### src/rtl/path_search_ctrl_if.sv
// Bundle between the search controller, the mission requester, the adjacency
// ROM and the path consumer. The controller takes the slave side.
interface path_search_ctrl_if #(
  parameter int NODE_W = 5,
  parameter int DIST_W = 7
);
  logic              start;
  logic [NODE_W-1:0] src;
  logic [NODE_W-1:0] dst;
  logic [NODE_W-1:0] node_addr;
  logic [NODE_W+1:0] nb0;
  logic [NODE_W+1:0] nb1;
  logic [NODE_W+1:0] nb2;
  logic [NODE_W+1:0] nb3;
  logic              busy;
  logic              done;
  logic              err;
  logic [NODE_W-1:0] path_len;
  logic [DIST_W-1:0] total_cost;
  logic [NODE_W-1:0] path_node;
  logic              path_valid;
  logic              path_ready;
  logic              path_last;

  modport master (
    output start, src, dst, nb0, nb1, nb2, nb3, path_ready,
    input  node_addr, busy, done, err, path_len, total_cost,
           path_node, path_valid, path_last
  );

  modport slave (
    input  start, src, dst, nb0, nb1, nb2, nb3, path_ready,
    output node_addr, busy, done, err, path_len, total_cost,
           path_node, path_valid, path_last
  );
endinterface

### src/rtl/path_search_ctrl.sv
// Dijkstra shortest-path sequencer over the adjacency ROM. Scans for the
// closest unvisited node, relaxes its four ROM neighbours, then walks the
// predecessor chain back from dst into a LIFO and streams src..dst out.
module path_search_ctrl #(
  parameter int NUM_NODES = 26,
  parameter int NODE_W    = 5,
  parameter int DIST_W    = 7
) (
  input logic              clk,
  input logic              rst_n,
  path_search_ctrl_if.slave bus
);
  localparam logic [2:0] S_IDLE      = 3'd0;
  localparam logic [2:0] S_INIT      = 3'd1;
  localparam logic [2:0] S_SELECT    = 3'd2;
  localparam logic [2:0] S_EXPAND    = 3'd3;
  localparam logic [2:0] S_BACKTRACK = 3'd4;
  localparam logic [2:0] S_STREAM    = 3'd5;
  localparam logic [2:0] S_ERR       = 3'd6;

  localparam logic [DIST_W-1:0] INF    = {DIST_W{1'b1}};
  localparam logic [NODE_W-1:0] N_CNT  = NODE_W'(NUM_NODES);
  localparam logic [NODE_W-1:0] N_LAST = NODE_W'(NUM_NODES - 1);
  localparam logic [NODE_W-1:0] ONE    = NODE_W'(1);

  logic [2:0]        r_state;
  logic [NODE_W-1:0] r_src;
  logic [NODE_W-1:0] r_dst;
  logic [NODE_W-1:0] r_addr;
  logic [NODE_W-1:0] r_idx;
  logic [NODE_W-1:0] r_best_node;
  logic [DIST_W-1:0] r_best_dist;
  logic [NODE_W-1:0] r_u;
  logic [1:0]        r_slot;
  logic [NODE_W-1:0] r_bt_node;
  logic [NODE_W-1:0] r_sp;
  logic [NODE_W-1:0] r_len;
  logic [DIST_W-1:0] r_cost;
  logic [NODE_W-1:0] r_node;
  logic              r_valid;
  logic              r_last;
  logic              r_done;
  logic              r_err;

  logic [DIST_W-1:0]    r_dist [NUM_NODES];
  logic [NODE_W-1:0]    r_prev [NUM_NODES];
  logic [NUM_NODES-1:0] r_visited;
  logic [NODE_W-1:0]    r_lifo [NUM_NODES];

  logic              w_start_ok;
  logic              w_req_bad;
  logic              w_take;
  logic [NODE_W-1:0] w_sel_node;
  logic [DIST_W-1:0] w_sel_dist;
  logic              w_sel_expand;
  logic [NODE_W+1:0] w_nb;
  logic [NODE_W-1:0] w_v;
  logic [1:0]        w_cost;
  logic              w_edge;
  logic [NODE_W-1:0] w_v_idx;
  logic [DIST_W-1:0] w_nd;
  logic              w_relax;

  // A start arriving while the done pulse is still visible is not a new request.
  assign w_start_ok = bus.start && (r_state == S_IDLE) && !r_done;
  assign w_req_bad  = (bus.src >= N_CNT) || (bus.dst >= N_CNT);

  // Running minimum of the scan; strict compare keeps the lowest index on ties.
  assign w_take       = !r_visited[r_idx] && (r_dist[r_idx] < r_best_dist);
  assign w_sel_node   = w_take ? r_idx : r_best_node;
  assign w_sel_dist   = w_take ? r_dist[r_idx] : r_best_dist;
  assign w_sel_expand = (r_state == S_SELECT) && (r_idx == N_LAST) &&
                        (w_sel_dist != INF) && (w_sel_node != r_dst);

  // Select the ROM slot being relaxed this cycle.
  always_comb begin
    w_nb = bus.nb0;
    case (r_slot)
      2'd0:    w_nb = bus.nb0;
      2'd1:    w_nb = bus.nb1;
      2'd2:    w_nb = bus.nb2;
      default: w_nb = bus.nb3;
    endcase
  end

  // Sentinel ids are clamped to index 0 so the tables are never read out of range.
  assign w_v     = w_nb[NODE_W-1:0];
  assign w_cost  = w_nb[NODE_W+1:NODE_W];
  assign w_edge  = (w_v < N_CNT);
  assign w_v_idx = w_edge ? w_v : '0;
  assign w_nd    = r_dist[r_u] + {{(DIST_W-2){1'b0}}, w_cost};
  assign w_relax = w_edge && !r_visited[w_v_idx] && (w_nd < r_dist[w_v_idx]);

  assign bus.busy       = (r_state != S_IDLE);
  assign bus.done       = r_done;
  assign bus.err        = r_err;
  assign bus.node_addr  = r_addr;
  assign bus.path_len   = r_len;
  assign bus.total_cost = r_cost;
  assign bus.path_node  = r_node;
  assign bus.path_valid = r_valid;
  assign bus.path_last  = r_last;

  // Sequencer: request capture, scan, expand, backtrack and stream control.
  always_ff @(posedge clk or negedge rst_n) begin
    if (!rst_n) begin
      r_state     <= S_IDLE;
      r_src       <= '0;
      r_dst       <= '0;
      r_addr      <= '0;
      r_idx       <= '0;
      r_best_node <= '0;
      r_best_dist <= INF;
      r_u         <= '0;
      r_slot      <= '0;
      r_bt_node   <= '0;
      r_sp        <= '0;
      r_len       <= '0;
      r_cost      <= '0;
      r_node      <= '0;
      r_valid     <= 1'b0;
      r_last      <= 1'b0;
      r_done      <= 1'b0;
      r_err       <= 1'b0;
    end else begin
      r_done <= 1'b0;
      case (r_state)
        S_IDLE: begin
          if (w_start_ok) begin
            r_err   <= 1'b0;
            r_src   <= bus.src;
            r_dst   <= bus.dst;
            r_state <= w_req_bad ? S_ERR : S_INIT;
          end
        end
        S_INIT: begin
          r_idx       <= '0;
          r_best_dist <= INF;
          r_best_node <= '0;
          r_state     <= S_SELECT;
        end
        S_SELECT: begin
          if (r_idx == N_LAST) begin
            r_idx       <= '0;
            r_best_dist <= INF;
            r_best_node <= '0;
            if (w_sel_dist == INF) begin
              r_state <= S_ERR;
            end else if (w_sel_node == r_dst) begin
              r_bt_node <= r_dst;
              r_sp      <= '0;
              r_len     <= '0;
              r_cost    <= w_sel_dist;
              r_state   <= S_BACKTRACK;
            end else begin
              r_u     <= w_sel_node;
              r_addr  <= w_sel_node;
              r_slot  <= '0;
              r_state <= S_EXPAND;
            end
          end else begin
            r_idx       <= r_idx + ONE;
            r_best_dist <= w_sel_dist;
            r_best_node <= w_sel_node;
          end
        end
        S_EXPAND: begin
          r_slot <= r_slot + 2'd1;
          if (r_slot == 2'd3) begin
            r_state <= S_SELECT;
          end
        end
        S_BACKTRACK: begin
          // A chain longer than the node count can only come from a corrupt table.
          if (r_sp == N_CNT) begin
            r_state <= S_ERR;
          end else begin
            r_sp  <= r_sp + ONE;
            r_len <= r_len + ONE;
            if (r_bt_node == r_src) begin
              r_state <= S_STREAM;
            end else begin
              r_bt_node <= r_prev[r_bt_node];
            end
          end
        end
        S_STREAM: begin
          if (!r_valid || bus.path_ready) begin
            if (r_sp != '0) begin
              r_node  <= r_lifo[r_sp - ONE];
              r_valid <= 1'b1;
              r_last  <= (r_sp == ONE);
              r_sp    <= r_sp - ONE;
            end else begin
              r_valid <= 1'b0;
              r_last  <= 1'b0;
              r_done  <= 1'b1;
              r_state <= S_IDLE;
            end
          end
        end
        S_ERR: begin
          r_err   <= 1'b1;
          r_done  <= 1'b1;
          r_state <= S_IDLE;
        end
        default: r_state <= S_IDLE;
      endcase
    end
  end

  // Per-node distance, predecessor and visited tables.
  always_ff @(posedge clk or negedge rst_n) begin
    if (!rst_n) begin
      for (int i = 0; i < NUM_NODES; i++) begin
        r_dist[i] <= INF;
        r_prev[i] <= '0;
      end
      r_visited <= '0;
    end else if (r_state == S_INIT) begin
      for (int i = 0; i < NUM_NODES; i++) begin
        r_dist[i] <= (NODE_W'(i) == r_src) ? '0 : INF;
      end
      r_visited <= '0;
    end else begin
      if (w_sel_expand) begin
        r_visited[w_sel_node] <= 1'b1;
      end
      if ((r_state == S_EXPAND) && w_relax) begin
        r_dist[w_v_idx] <= w_nd;
        r_prev[w_v_idx] <= r_u;
      end
    end
  end

  // Path LIFO filled dst-first during backtrack so src pops out first.
  always_ff @(posedge clk) begin
    if ((r_state == S_BACKTRACK) && (r_sp != N_CNT)) begin
      r_lifo[r_sp] <= r_bt_node;
    end
  end
endmodule

### src/flat_wrapper.sv
// flat-port wrapper written by rule: the top's interface ports become plain ports
module path_search_ctrl_flat 
#(
  parameter int NUM_NODES = 26,
  parameter int NODE_W    = 5,
  parameter int DIST_W    = 7
)
  (clk, rst_n, bus_start, bus_src, bus_dst, bus_nb0, bus_nb1, bus_nb2, bus_nb3, bus_path_ready, bus_node_addr, bus_busy, bus_done, bus_err, bus_path_len, bus_total_cost, bus_path_node, bus_path_valid, bus_path_last);
  path_search_ctrl_if #(.NODE_W(NODE_W), .DIST_W(DIST_W)) bus_i ();
  input logic clk;
  input logic rst_n;
  input wire logic [$bits(bus_i.start)-1:0] bus_start;
  input wire logic [$bits(bus_i.src)-1:0] bus_src;
  input wire logic [$bits(bus_i.dst)-1:0] bus_dst;
  input wire logic [$bits(bus_i.nb0)-1:0] bus_nb0;
  input wire logic [$bits(bus_i.nb1)-1:0] bus_nb1;
  input wire logic [$bits(bus_i.nb2)-1:0] bus_nb2;
  input wire logic [$bits(bus_i.nb3)-1:0] bus_nb3;
  input wire logic [$bits(bus_i.path_ready)-1:0] bus_path_ready;
  output wire logic [$bits(bus_i.node_addr)-1:0] bus_node_addr;
  output wire logic [$bits(bus_i.busy)-1:0] bus_busy;
  output wire logic [$bits(bus_i.done)-1:0] bus_done;
  output wire logic [$bits(bus_i.err)-1:0] bus_err;
  output wire logic [$bits(bus_i.path_len)-1:0] bus_path_len;
  output wire logic [$bits(bus_i.total_cost)-1:0] bus_total_cost;
  output wire logic [$bits(bus_i.path_node)-1:0] bus_path_node;
  output wire logic [$bits(bus_i.path_valid)-1:0] bus_path_valid;
  output wire logic [$bits(bus_i.path_last)-1:0] bus_path_last;
  assign bus_i.start = bus_start;
  assign bus_i.src = bus_src;
  assign bus_i.dst = bus_dst;
  assign bus_i.nb0 = bus_nb0;
  assign bus_i.nb1 = bus_nb1;
  assign bus_i.nb2 = bus_nb2;
  assign bus_i.nb3 = bus_nb3;
  assign bus_i.path_ready = bus_path_ready;
  assign bus_node_addr = bus_i.node_addr;
  assign bus_busy = bus_i.busy;
  assign bus_done = bus_i.done;
  assign bus_err = bus_i.err;
  assign bus_path_len = bus_i.path_len;
  assign bus_total_cost = bus_i.total_cost;
  assign bus_path_node = bus_i.path_node;
  assign bus_path_valid = bus_i.path_valid;
  assign bus_path_last = bus_i.path_last;
  path_search_ctrl #(.NUM_NODES(NUM_NODES), .NODE_W(NODE_W), .DIST_W(DIST_W)) u_core (.clk(clk), .rst_n(rst_n), .bus(bus_i));
endmodule
### config.mk
export PLATFORM = asap7
export DESIGN_NAME = path_search_ctrl_flat
export DESIGN_NICKNAME = d
export VERILOG_FILES = /design/src/rtl/path_search_ctrl_if.sv /design/src/rtl/path_search_ctrl.sv /design/src/flat_wrapper.sv
export SDC_FILE = /design/constraint.sdc
export NUM_CORES = 1
export LEC_CHECK = 0
export ABC_AREA = 1
export BUFFER_PORTS_ARGS = -buffer_cell BUFx4_ASAP7_75t_R
export CORE_MARGIN = 1.2
export CORE_UTILIZATION = 60
export CORNER = BC
export CTS_CLUSTER_SIZE = 12
export DETAILED_ROUTE_END_ITERATION = 8
export PLACE_DENSITY = 0.75
export SYNTH_ARGS = -nofsm -noshare
export SYNTH_HDL_FRONTEND = slang
export SYNTH_SLANG_ARGS = --single-unit
### constraint.sdc
# times in ps, capacitances in fF
create_clock -name clk -period 730 [get_ports clk]
set_input_delay 73 -clock clk [delete_from_list [all_inputs] [get_ports clk]]
set_output_delay 73 -clock clk [all_outputs]
set_load 0.5 [all_outputs]
# Yosys cells after proc, flatten, opt, wreduce, memory -nomap -nowiden
# Memory sizes are Yosys's and may differ from the RTL's. A register that Yosys moved wholly into a read port is not among the register bits.
# Index checks and enable logic that the tools add are counted.
[word_totals] regBits=401 mem_bits_rw=130 in_bits=42 output_inout_bits=27 memories=1
[mem_list] name="u_core.r_lifo" depth=26 width=5 read_ports=1 rd_clocked_by_memory_dff=1 wr=1 line_no="path_search_ctrl.sv:48" rtl="logic [NODE_W-1:0] r_lifo [NUM_NODES];"
[classes] addsub=6 n_lt_le_gt_ge=14 eq_ne=55 mux=103 bitwise_logic=8 n_reduce_logical=43
[ops] cell="$mux W182" n=2
[ops] cell="$mux W7" n=35
[ops] cell="$bwmux W182" n=1
[ops] cell="$bwmux W130" n=1
[ops] cell="$bmux W7 S5" n=3
[ops] cell="$mux W5" n=19
[ops] cell="$mux W26" n=2
[ops] cell="$eq A5 B5 Y1 const A" n=10
[ops] cell="$eq A4 B5 Y1 const A" n=8
[ops] cell="$pmux W5 S2" n=4
[ops] cell="$demux W7 S5" n=1
[ops] cell="$mux W3" n=10
[ops] cell="$or A26 B26 Y26" n=1
[ops] cell="$bmux W5 S5" n=1
[ops] cell="$demux W5 S5" n=1
[ops] cell="$ge A6 B6 Y1 const B" n=4
[ops] cell="$not A5 Y6" n=4
[ops] cell="$pmux W7 S3" n=1
[ops] cell="$eq A3 B5 Y1 const A" n=4
[ops] cell="$lt A5 B6 Y1 const B" n=3
[ops] cell="$pmux W3 S6" n=1
[ops] cell="$add A5 B1 Y5 const B" n=3
[ops] cell="$pmux W5 S3" n=1
[ops] cell="$lt A7 B7 Y1" n=2
[ops] cell="other kinds (47)" n=107

# Logic depth before layout (Yosys ltp)
# Gate-level depths: netlist of the first run.
[depth] ltp_word=14 ltp_mapped=29 mapped_depth_nobuf=26

# Least setup slack after synthesis of the first run
# OpenSTA, ideal clock, no wires.
[synth_path] path_type="flip-flop to flip-flop" from="register u_core.bus.node_addr[0] (netlist name)" to="register u_core.r_dist[122] in the netlist's numbering" setup_ps=15.1 arrival_time_ps=522.4 slack_ps=192.5 path_stages_with_launch=26 n_path_buf=8 synth_period_minus_slack_ps=537.5 path_cell_list="DFFASRHQNx1 > BUFx2 > BUFx2 > BUFx2 > BUFx2 > BUFx2 > NAND2x1 > AO32x1 > AO21x1 > AOI22x1 > OA22x2 > FAx1 > OAI21x1 > NOR3x1 > XOR2x2 > INVx1 > NAND3x1 > NAND2x1 > NAND2x1 > OAI21x1 > BUFx6f > BUFx6f > NOR3x2 > BUFx4f > AOI21x1 > NAND2x1"
[synth_lines] item="to (signal, indexed assignment)" line_no="path_search_ctrl.sv:222" rtl="r_dist[i] <= (NODE_W'(i) == r_src) ? '0 : INF;"
[synth_lines] item="to (signal, indexed assignment)" line_no="path_search_ctrl.sv:230" rtl="r_dist[w_v_idx] <= w_nd;"
[synth_lines] item="to (decl)" line_no="path_search_ctrl.sv:45" rtl="logic [DIST_W-1:0] r_dist [NUM_NODES];"

==> impl_metrics.py, run 1 <==
metrics = {
    "routing": {
        "drtIter0Drc": 1063,
        "viasPerCell": 8.575,
        "totalWireLength_um": 16420,
        "ant_nets": 0,
        "vias": 43780,
        "first_pass_iters": 5,
        "routedWlPerCell_um": 3.216,
        "drc": 0,
    },
    "worst_setup_path": {
        "reg2reg_slack_ps": 73,
        "path_depth": 23,
        "crit_path_max_incr_delay_ps": 50,
        "end_kind": "register",
        "regToRegEndpoint": "u_core.r_prev[104]",
        "crit_family": "compound AO/OA/AOI/OAI gates",
        "cp_slowest_cell": "XOR2x2",
        "crit_top_cell": "OA21x2",
        "cp_max_fo": 89,
        "crit_chain": "BUFx6f > OA21x2 > OA21x2 > OA21x2 > OA21x2 > AOI211x1 > AOI21x1 > NAND2x1 > FAx1 > OAI21x1 > NOR3x1 > XOR2x2 > INVx1 > NAND3x1 > NAND2x1 > NAND3x1 > NOR2x2 > BUFx6f > BUFx3 > NOR3x1 > BUFx3 > NAND2x1 > OAI21x1",
        "setup.worst_path.class": "register to register",
        "reg2reg_depth": 23,
        "cp-start-kind": "register",
        "cp.arrival_ps": 723,
        "required_ps": 795,
        "worst-path-buf-inv": 5,
        "reg2reg_from": "u_core.bus.node_addr[0]",
    },
    "floorplan": {
        "die_w_um": 33.34,
        "die_height_um": 33.34,
        "initial_utilization_pct": 60.43,
        "row_count": 114,
        "dieArea_sq_um": 1112,
        "core-area_sq_um": 950.7,
        "pin_count": 69,
    },
    "timing": {
        "tns_ps": 0,
        "rsz0062_at_grt": "no",
        "final_max_slew_viol_count": 0,
        "period_share_pct": 90.06,
        "clock_skew_ps": 16.19,
        "setup_viol": 0,
        "fmax_mhz": 1521,
        "max_slew.worst_pin.slew_ps": 287.1,
        "finalHoldViolations": 0,
        "layout_min_cycle_time_ps": 657.4,
        "maxSlewHeadroom_pct": 10.29,
    },
    "cts": {
        "clkTransAtPathRegs_ps": 13,
        "htreeDepth": 2,
        "clock-sinks": 536,
        "clockRootBuffer": "BUFx8",
        "cts_tree": "built",
        "insertion_delay_ps": 87,
        "clockBufferDepth": 3,
        "cts_setup_buffers": 0,
        "cts_buffers": 50,
        "ctsResizeCount": 0,
    },
    "synthesis": {
        "seq_area_frac_synth_pct": 33.39,
        "async_reset_ff_share_pct": 75.75,
        "synth_cells": 4509,
        "yosys_warnings": 1,
        "syn_area_sq_um": 574.5,
        "yosys.cell_types.count": 47,
        "ys_ff_latch": 536,
        "synth.avg_cell_area_sq_um": 0.1274,
        "ys.flop_type": "DFFASRHQNx1",
    },
    "place": {
        "gp_congestion": 0.6478,
        "dp_cells": 5035,
        "hpwl_um": 11520,
        "port_buffers": 68,
    },
    "layout": {
        "final_cell_mix": "NAND2x1 (631), AO21x1 (594), INVx1 (500), DFFASRHQNx1 (406), TIEHIx1 (406)",
        "multiInputGateArea_sq_um": 332.2,
        "seqCellArea_sq_um": 191.8,
        "final-instance-count-excl-fill": 5105,
        "layout.nets": 4851,
        "antenna_cells": 0,
        "fin_util_pct": 63.86,
        "syn_to_final_growth_pct": 5.680,
        "nFillCells": 5268,
        "final_common_cell": "NAND2x1",
        "drive_gt1_share_pct": 11.70,
    },
    "pwr": {
        "powerDensity_nw_per_um2": 3897,
        "vdd_drop_max_uv": 2521,
        "p_leak_nw": 367.8,
    },
    "grt": {
        "globalRouteTotalUtil_pct": 17.33,
        "grt_overflow": 0,
        "grt_max_degree": 143,
        "grt_pass1_vias": 37180,
        "grt_pass1_wl_um": 23590,
    },
    "flow_run": {
        "maxCapViolCount": 0,
    },
    "worst_hold_path": {
        "hold_class": "primary input to register",
        "min_from": "bus_dst[0]",
        "min_to": "u_core.r_dst[0]",
        "whs_path_depth": 2,
    },
    "status": {
        "status": "finished, final reports clean",
    },
}
per-layer routing:
layer,share of wire (%),track usage (%),wire (um),vias to the layer above
M1,-,-,-,15090
M2,31,39.95,5110,24130
M3,49,35.16,8009,4156
M4,17,6.164,2740,384
M5,3.1,3.590,513,22
M6,0.26,0.09412,43,0
M7,0,0,0,-
worst register-to-register path, delay by kind of cell (launching register included):
kind,cells,stage delay (ps)
xor gates and xnor gates,1,50
DFF,1,49
adders and majority gates,1,23
AOI/OAI and AO/OA,8,212
buffers and inverters,5,153
and+or+nand+nor,8,151
cell families (layout without fill, tap and decap cells):
group                    after synthesis  count (layout)  share of synthesized area [%]
XOR/XNOR                              24              24                         0.6700
other                                  1             406                       0.007613
adder cells (fa/ha/maj)                1               1                        0.03553
flip-flops                           536             536                          33.39
buffers and inverters                837             742                          8.796
AO/OA/AOI/OAI                       1561            1561                          29.12
AND/OR/NAND/NOR                     1549            1549                          27.98
state kept, by name, indices dropped and copies added (netlist names), 7 cells and up:
name and flops:
u_core.r_lifo 130, u_core.r_dist 182, u_core.r_prev 130, u_core.r_best_dist 7, u_core.r_visited 26, u_core.bus.total_cost 7
layout make-up:
type / instances / area share, %
well taps: 286 / 1.374
tie cells: 406 / 2.925
clock buffers: 59 / 2.630
clock inverters: 4 / 0.2666
inverters: 517 / 3.780
multi-input cells: 3135 / 54.72
flip-flops and latches: 536 / 31.59
repair buffers: 162 / 2.711
timing repair:
action	4_1_cts	5_1_grt
hold buffers	5	1
endpoints found under the hold margin	12	1
endpoints found under the setup margin	0	0
stage by stage:
step	setup slack (ps)	instance area, sq um	power (W)	hold WS (ps)
2_1_floorplan	192.5	592.2	0.001211	36.05
3_3_place_gp	100.8	588.8	0.001270	37.12
3_5_place_dp	94.72	588.8	0.001273	37.56
4_1_cts	87.50	606.7	0.002354	1.367
5_1_grt	67.43	607.1	0.002413	0.8341
6_report	72.57	607.1	0.002366	6.400
power breakdown:
| part | internal [W] | switching, W |
|---|---|---|
| Sequential | 0.000857 | 0.0000216 |
| Clock | 0.000634 | 0.000468 |
| Combinational | 0.000114 | 0.000271 |
how the worst max path moves through the flow:
| stage | from | to | slack, ps |
|---|---|---|---|
| floorplan | u_core.bus.node_addr[0] | u_core.r_dist[122] | 193 |
| global placement | u_core.r_idx[1] | u_core.r_visited[24] | 101 |
| detailed placement | u_core.r_idx[1] | u_core.r_visited[24] | 95 |
| CTS | u_core.r_idx[1] | u_core.r_visited[0] | 87 |
| global route | u_core.r_idx[0] | u_core.r_visited[16] | 67 |
| finish | u_core.bus.node_addr[0] | u_core.r_prev[104] | 73 |
synthesized netlist by cell type (all sizes together) (33+ instances only):
master	number	area [sq um]
AND3	119	10.42
AND2	81	7.086
AOI21	300	34.99
INV	517	22.86
NAND3	236	39.16
BUF	320	27.67
DFFASRHQN	406	153.9
NOR2	416	37.44
OA211	33	3.849
AO21	594	51.96
OA21	117	11.94
NOR3	37	8.427
OAI21	368	42.92
NAND2	635	55.78
DFFHQN	130	37.91
No activity file was read; power rests on OpenSTA's default activity.
==> inputs of run 2 (changes only) <==
Settings changed: CORE_UTILIZATION 60 to 64, PLACE_DENSITY 0.75 to 0.79.
==> run 2 against run 1 <==
Effect of this change: sequential power hardly changed; global-route usage is 0.83 points higher; first-iteration DRC count is 2.4% lower; via count is 1.2% higher; critical path type unchanged.
==> impl_metrics.py, run 2 (same netlist as run 1, synthesis figures left out) <==
metrics = {
    "status": {
        "status": "finished, final reports clean",
    },
    "timing": {
        "finalHoldViolations": 0,
        "tns_ps": 0,
        "final_max_slew_viol_count": 0,
        "layout_min_cycle_time_ps": 679.2,
        "setup_viol": 0,
        "fmax_mhz": 1472,
        "rsz0062_at_grt": "no",
        "clock_skew_ps": 15.12,
        "period_share_pct": 93.03,
        "max_slew.worst_pin.slew_ps": 317.8,
        "maxSlewHeadroom_pct": 0.6981,
        "whs_ps": 1.740,
    },
    "cts": {
        "clkTransAtPathRegs_ps": 11,
        "cts_setup_buffers": 0,
        "hold_buffers": 1,
        "htreeDepth": 2,
        "ctsResizeCount": 0,
        "clockBufferDepth": 3,
        "cts_buffers": 50,
        "clock-sinks": 536,
        "clockRootBuffer": "BUFx8",
        "insertion_delay_ps": 86,
        "cts_tree": "built",
    },
    "worst_setup_path": {
        "cp_max_fo": 39,
        "cp.arrival_ps": 754,
        "reg2reg_from": "u_core.r_idx[1]",
        "end_kind": "register",
        "regToRegEndpoint": "u_core.r_visited[12]",
        "setup.worst_path.class": "register to register",
        "cp_slowest_cell": "DFFASRHQNx1",
        "cp-start-kind": "register",
        "reg2reg_slack_ps": 51,
        "crit_top_cell": "NAND2x1",
        "required_ps": 805,
        "crit_chain": "INVx2 > BUFx3 > NAND2x2 > OAI22x1 > OAI21x1 > NAND3x1 > OAI21x1 > XOR2x2 > NAND2x1 > NOR2x1 > OAI21x1 > NAND2x1 > NAND2x1 > XOR2x2 > NOR2x2 > INVx2 > NOR2x2 > NOR2x2 > NAND2x1 > NOR2x2 > NAND2x1 > AOI21x1",
        "crit_path_max_incr_delay_ps": 77,
        "reg2reg_depth": 22,
    },
    "layout": {
        "largestRegisters": "u_core.r_dist x182, u_core.r_lifo x130, u_core.r_prev x130",
        "fin_util_pct": 68.28,
        "syn_to_final_growth_pct": 5.593,
        "final_cell_mix": "NAND2x1 (631), AO21x1 (594), INVx1 (500), DFFASRHQNx1 (406), TIEHIx1 (406)",
        "antenna_cells": 0,
        "final_common_cell": "NAND2x1",
        "multiInputGateArea_sq_um": 332.2,
        "nFillCells": 4812,
        "top_register": "u_core.r_dist",
        "largest_register_ffs": 182,
        "layout.nets": 4843,
        "final-instance-count-excl-fill": 5096,
        "seqCellArea_sq_um": 191.8,
        "drive_gt1_share_pct": 11.72,
    },
    "pwr": {
        "p_clk_share_pct": 47.0,
        "powerDensity_nw_per_um2": 3918,
        "p_comb_share_pct": 16.0,
        "power.switching_w": 0.0007540,
        "seqPwrFrac_pct": 37.0,
        "p_leak_nw": 368.0,
        "internal_power_w": 0.001622,
        "switching_share_pct": 31.73,
        "vdd_drop_max_uv": 2706,
    },
    "routing": {
        "drc": 0,
        "drt-m2-wl_um": 4760,
        "routedWlPerCell_um": 3.172,
        "drtIter0Drc": 1038,
        "first_pass_iters": 7,
        "dr_wl_m3_um": 7756,
        "viasPerCell": 8.694,
        "wl_m4_um": 3074,
        "totalWireLength_um": 16160,
        "vias": 44300,
        "ant_nets": 0,
    },
    "floorplan": {
        "core-area_sq_um": 888.5,
        "initial_utilization_pct": 64.66,
        "row_count": 110,
        "die_height_um": 32.36,
        "pin_count": 69,
        "die_w_um": 32.36,
        "dieArea_sq_um": 1047,
    },
    "grt": {
        "grt_overflow": 0,
        "grt_pass1_wl_um": 23260,
        "globalRouteTotalUtil_pct": 18.17,
        "grt_max_degree": 113,
        "grt_pass1_vias": 37200,
    },
    "place": {
        "dp_cells": 5022,
        "hpwl_um": 11470,
        "gp_congestion": 0.6639,
        "port_buffers": 68,
    },
    "flow_run": {
        "maxCapViolCount": 0,
    },
    "worst_hold_path": {
        "hold_class": "primary input to asynchronous set/reset pin",
    },
}
-- run 2: changes by cell type in the layout (fill, tap and decap cells not counted) --
cell,before,now
CKINVDCx20,2,1
BUFx2,15,19
BUFx16f,46,47
BUFx3,69,66
-- run 2: stage by stage --
stage	cell area, sq um	power [W]	setup WS [ps]
final	606.6	0.002377	50.85
after global routing	606.6	0.002421	38.46
after CTS	606.3	0.002366	66.46
after detailed placement	588.2	0.001270	67.95
after global placement	588.2	0.001266	74.10
after floorplan	592.2	0.001211	192.5
-- run 2: worst max path at each step --
stage                                end  slack (ps)                     from
global route         u_core.r_visited[0]          38          u_core.r_idx[1]
detailed placement   u_core.r_visited[4]          68          u_core.r_idx[1]
floorplan             u_core.r_dist[122]         193  u_core.bus.node_addr[0]
CTS                 u_core.r_visited[20]          66          u_core.r_idx[1]
finish              u_core.r_visited[12]          51          u_core.r_idx[1]
global placement    u_core.r_visited[12]          74          u_core.r_idx[1]
-- run 2: area by class of cell --
| cell class | count | area share, % |
|---|---|---|
| tap | 276 | 1.327 |
| timing repair buffer | 154 | 2.610 |
| sequential | 536 | 31.62 |
| clock buffer | 69 | 2.793 |
| tie | 406 | 2.927 |
| inverter | 517 | 3.783 |
| multi-input combinational | 3135 | 54.77 |
| clock inverter | 3 | 0.1754 |
-- run 2: layer usage --
metal / share of wire, % / track usage [%]
M7: 0.056 / 0.06380
M6: 0.14 / 0.005904
M5: 3.3 / 3.692
M4: 19 / 7.489
M3: 48 / 36.61
M2: 29 / 41.31
-- run 2: power groups by stage --
stage	combinational, W	sequential [W]	clock [W]
after floorplan	0.000316	0.000895	0
after global placement	0.000368	0.000898	0
after detailed placement	0.000372	0.000898	0
after CTS	0.000372	0.000880	0.00111
after global routing	0.000390	0.000880	0.00115
final	0.000379	0.000880	0.00112
-- run 2: critical path: cells and delay by family, from the launching register on --
family | cells | cell delay, ps
buf+inv | 3 | 72
flops | 1 | 77
simple gates | 12 | 288
compound gates | 5 | 146
xor+xnor | 2 | 61
==> inputs of run 3 (changes only) <==
Settings changed: BUFFER_PORTS_ARGS -buffer_cell BUFx4_ASAP7_75t_R to -buffer_cell BUFx3_ASAP7_75t_R.
==> run 3 against run 2 <==
Effect of this change: the flow now finishes with violations (slew limit); count of clock-buffer cells in the layout is the same; non-clock buffer count shrank 1; routed wire length grew 0.67%; total power grew 0.26%; sequential share of layout area is essentially flat; hold slack lost 1.5 ps; fmax shrank 2.8%; register-to-register slack lost 20 ps; flip-flop and latch count is the same; via count shrank 0.77%; utilization shrank 0.085 points; cell area shrank 0.13%; critical endpoint is now u_core.r_prev[125]; highest routed layer unchanged.
==> impl_metrics.py, run 3 (same netlist as run 1, synthesis figures left out) <==
metrics = {
    "layout": {
        "largestRegisters": "u_core.r_dist x182, u_core.r_lifo x130, u_core.r_prev x130",
        "final-instance-count-excl-fill": 5096,
        "seqCellArea_sq_um": 191.8,
        "layout.nets": 4842,
        "final_common_cell": "NAND2x1",
        "antenna_cells": 0,
        "syn_to_final_growth_pct": 5.461,
        "top_register": "u_core.r_dist",
        "largest_register_ffs": 182,
        "fin_util_pct": 68.19,
        "final_cell_mix": "NAND2x1 (631), AO21x1 (594), INVx1 (500), DFFASRHQNx1 (406), TIEHIx1 (406)",
        "nFillCells": 4888,
        "multiInputGateArea_sq_um": 332.2,
        "drive_gt1_share_pct": 11.72,
    },
    "cts": {
        "htreeDepth": 2,
        "cts_tree": "built",
        "clockBufferDepth": 3,
        "cts_buffers": 50,
        "cts_setup_buffers": 0,
        "insertion_delay_ps": 88,
        "clock-sinks": 536,
        "clkTransAtPathRegs_ps": 10,
        "ctsResizeCount": 0,
        "clockRootBuffer": "BUFx8",
    },
    "worst_setup_path": {
        "crit_top_cell": "NAND2x1",
        "setup.worst_path.class": "register to register",
        "cp-start-kind": "register",
        "end_kind": "register",
        "crit_path_max_incr_delay_ps": 78,
        "worst-path-buf-inv": 1,
        "cp.arrival_ps": 765,
        "cp_slowest_cell": "NAND3x1",
        "crit_chain": "NOR2x1 > AO22x1 > NOR2x2 > NAND2x1 > NAND2x1 > NAND2x1 > NOR2x2 > INVx1 > OA21x2 > OAI21x1 > OAI21x1 > XOR2x2 > NAND2x1 > NOR2x1 > NAND2x2 > NAND3x1 > NAND2x1 > OAI21x1",
        "crit_family": "simple AND/OR/NAND/NOR gates",
        "required_ps": 796,
        "cp_max_fo": 20,
    },
    "grt": {
        "grt_max_degree": 128,
        "grt_overflow": 0,
        "grt_pass1_vias": 37740,
        "globalRouteTotalUtil_pct": 18.33,
        "grt_pass1_wl_um": 23470,
    },
    "floorplan": {
        "die_height_um": 32.36,
        "row_count": 110,
        "pin_count": 69,
        "die_w_um": 32.36,
        "core-area_sq_um": 888.5,
        "initial_utilization_pct": 64.66,
        "dieArea_sq_um": 1047,
    },
    "timing": {
        "final_max_slew_viol_count": 5,
        "tns_ps": 0,
        "finalHoldViolations": 0,
        "layout_min_cycle_time_ps": 698.7,
        "rsz0062_at_grt": "no",
        "fmax_mhz": 1431,
        "clock_skew_ps": 17.32,
        "maxSlewHeadroom_pct": -0.8840,
        "period_share_pct": 95.72,
        "max_slew.worst_pin.slew_ps": 322.8,
        "setup_viol": 0,
    },
    "routing": {
        "totalWireLength_um": 16270,
        "vias": 43960,
        "drtIter0Drc": 1265,
        "routedWlPerCell_um": 3.193,
        "first_pass_iters": 5,
        "drc": 0,
        "viasPerCell": 8.627,
        "ant_nets": 0,
    },
    "flow_run": {
        "maxCapViolCount": 0,
    },
    "place": {
        "dp_cells": 5013,
        "hpwl_um": 11500,
        "gp_congestion": 0.6551,
        "port_buffers": 68,
    },
    "pwr": {
        "vdd_drop_max_uv": 2570,
        "powerDensity_nw_per_um2": 3933,
        "p_leak_nw": 367.2,
    },
    "worst_hold_path": {
        "hold_class": "primary input to asynchronous set/reset pin",
    },
    "status": {
        "violations": "slew limit",
        "status": "finished, violations left",
    },
}
run 3: cell count changes in the layout (fill, tap and decap cells not counted):
cell	previous run	this run
CKINVDCx20	1	2
BUFx4	67	0
BUFx2	19	28
BUFx6f	18	20
BUFx16f	47	46
BUFx3	66	122
run 3: cell type report:
type | instances | share of cell area [%]
repair buffers | 153 | 2.438
well taps | 276 | 1.328
flip-flops and latches | 536 | 31.66
multi-input cells | 3135 | 54.83
clock inverters | 4 | 0.2671
clock buffers | 69 | 2.755
tie cells | 406 | 2.931
inverters | 517 | 3.788
run 3: worst paths after layout:
check | slack, ps | to | from | cells past startpoint
hold reg to reg | 38 | u_core.r_prev[13] | u_core.r_prev[13] | 1
setup / recovery | 31 | u_core.r_prev[125] | u_core.r_slot[1] | 18
setup reg to reg | 31 | u_core.r_prev[125] | u_core.r_slot[1] | 18
min in group clk | 5 | u_core.r_dst[4] | bus_dst[4] | 2
hold / removal | 0.3 | u_core.bus.total_cost[3] | rst_n | 2
max in group asynchronous | 474 | u_core.r_dist[83] | rst_n | 3
run 3: timing repair:
item / CTS / global route
endpoints found under the setup margin: 0 / 0
hold buffers: 9 / 0
endpoints found under the hold margin: 17 / 0
run 3: metal layers:
metal,share of wire (%),global-route usage [%],wire (um)
M4,18,7.636,3008
M3,48,36.81,7805
M5,3.8,4.429,617
M7,0.074,0.1116,12
M6,0.25,0.1712,41
M2,29,41.01,4787
run 3: report_power, final:
part	switching (W)	internal, W
clock	0.000472	0.000652
sequential	0.0000223	0.000857
combinational	0.000270	0.000109
run 3: through the flow:
step | instance area, sq um | total power, W | hold slack, ps | setup WS [ps]
6_report | 605.9 | 0.002383 | 0.2643 | 31.27
3_3_place_gp | 586.6 | 0.001266 | 36.96 | 74.87
2_1_floorplan | 592.2 | 0.001211 | 36.05 | 192.5
4_1_cts | 605.6 | 0.002374 | 0.2075 | 66.32
5_1_grt | 605.9 | 0.002430 | 0.02220 | 33.10
3_5_place_dp | 586.6 | 0.001269 | 37.54 | 67.88
run 3: worst reg2reg max path: stages, from the launching register on:
cell	delay [ps]
DFFASRHQNx1	66
NOR2x1	31
AO22x1	30
NOR2x2	17
NAND2x1	17
NAND2x1	16
NAND2x1	70
NOR2x2	60
INVx1	57
OA21x2	31
OAI21x1	12
OAI21x1	12
XOR2x2	27
NAND2x1	18
NOR2x1	15
NAND2x2	62
NAND3x1	88
NAND2x1	44
OAI21x1	12
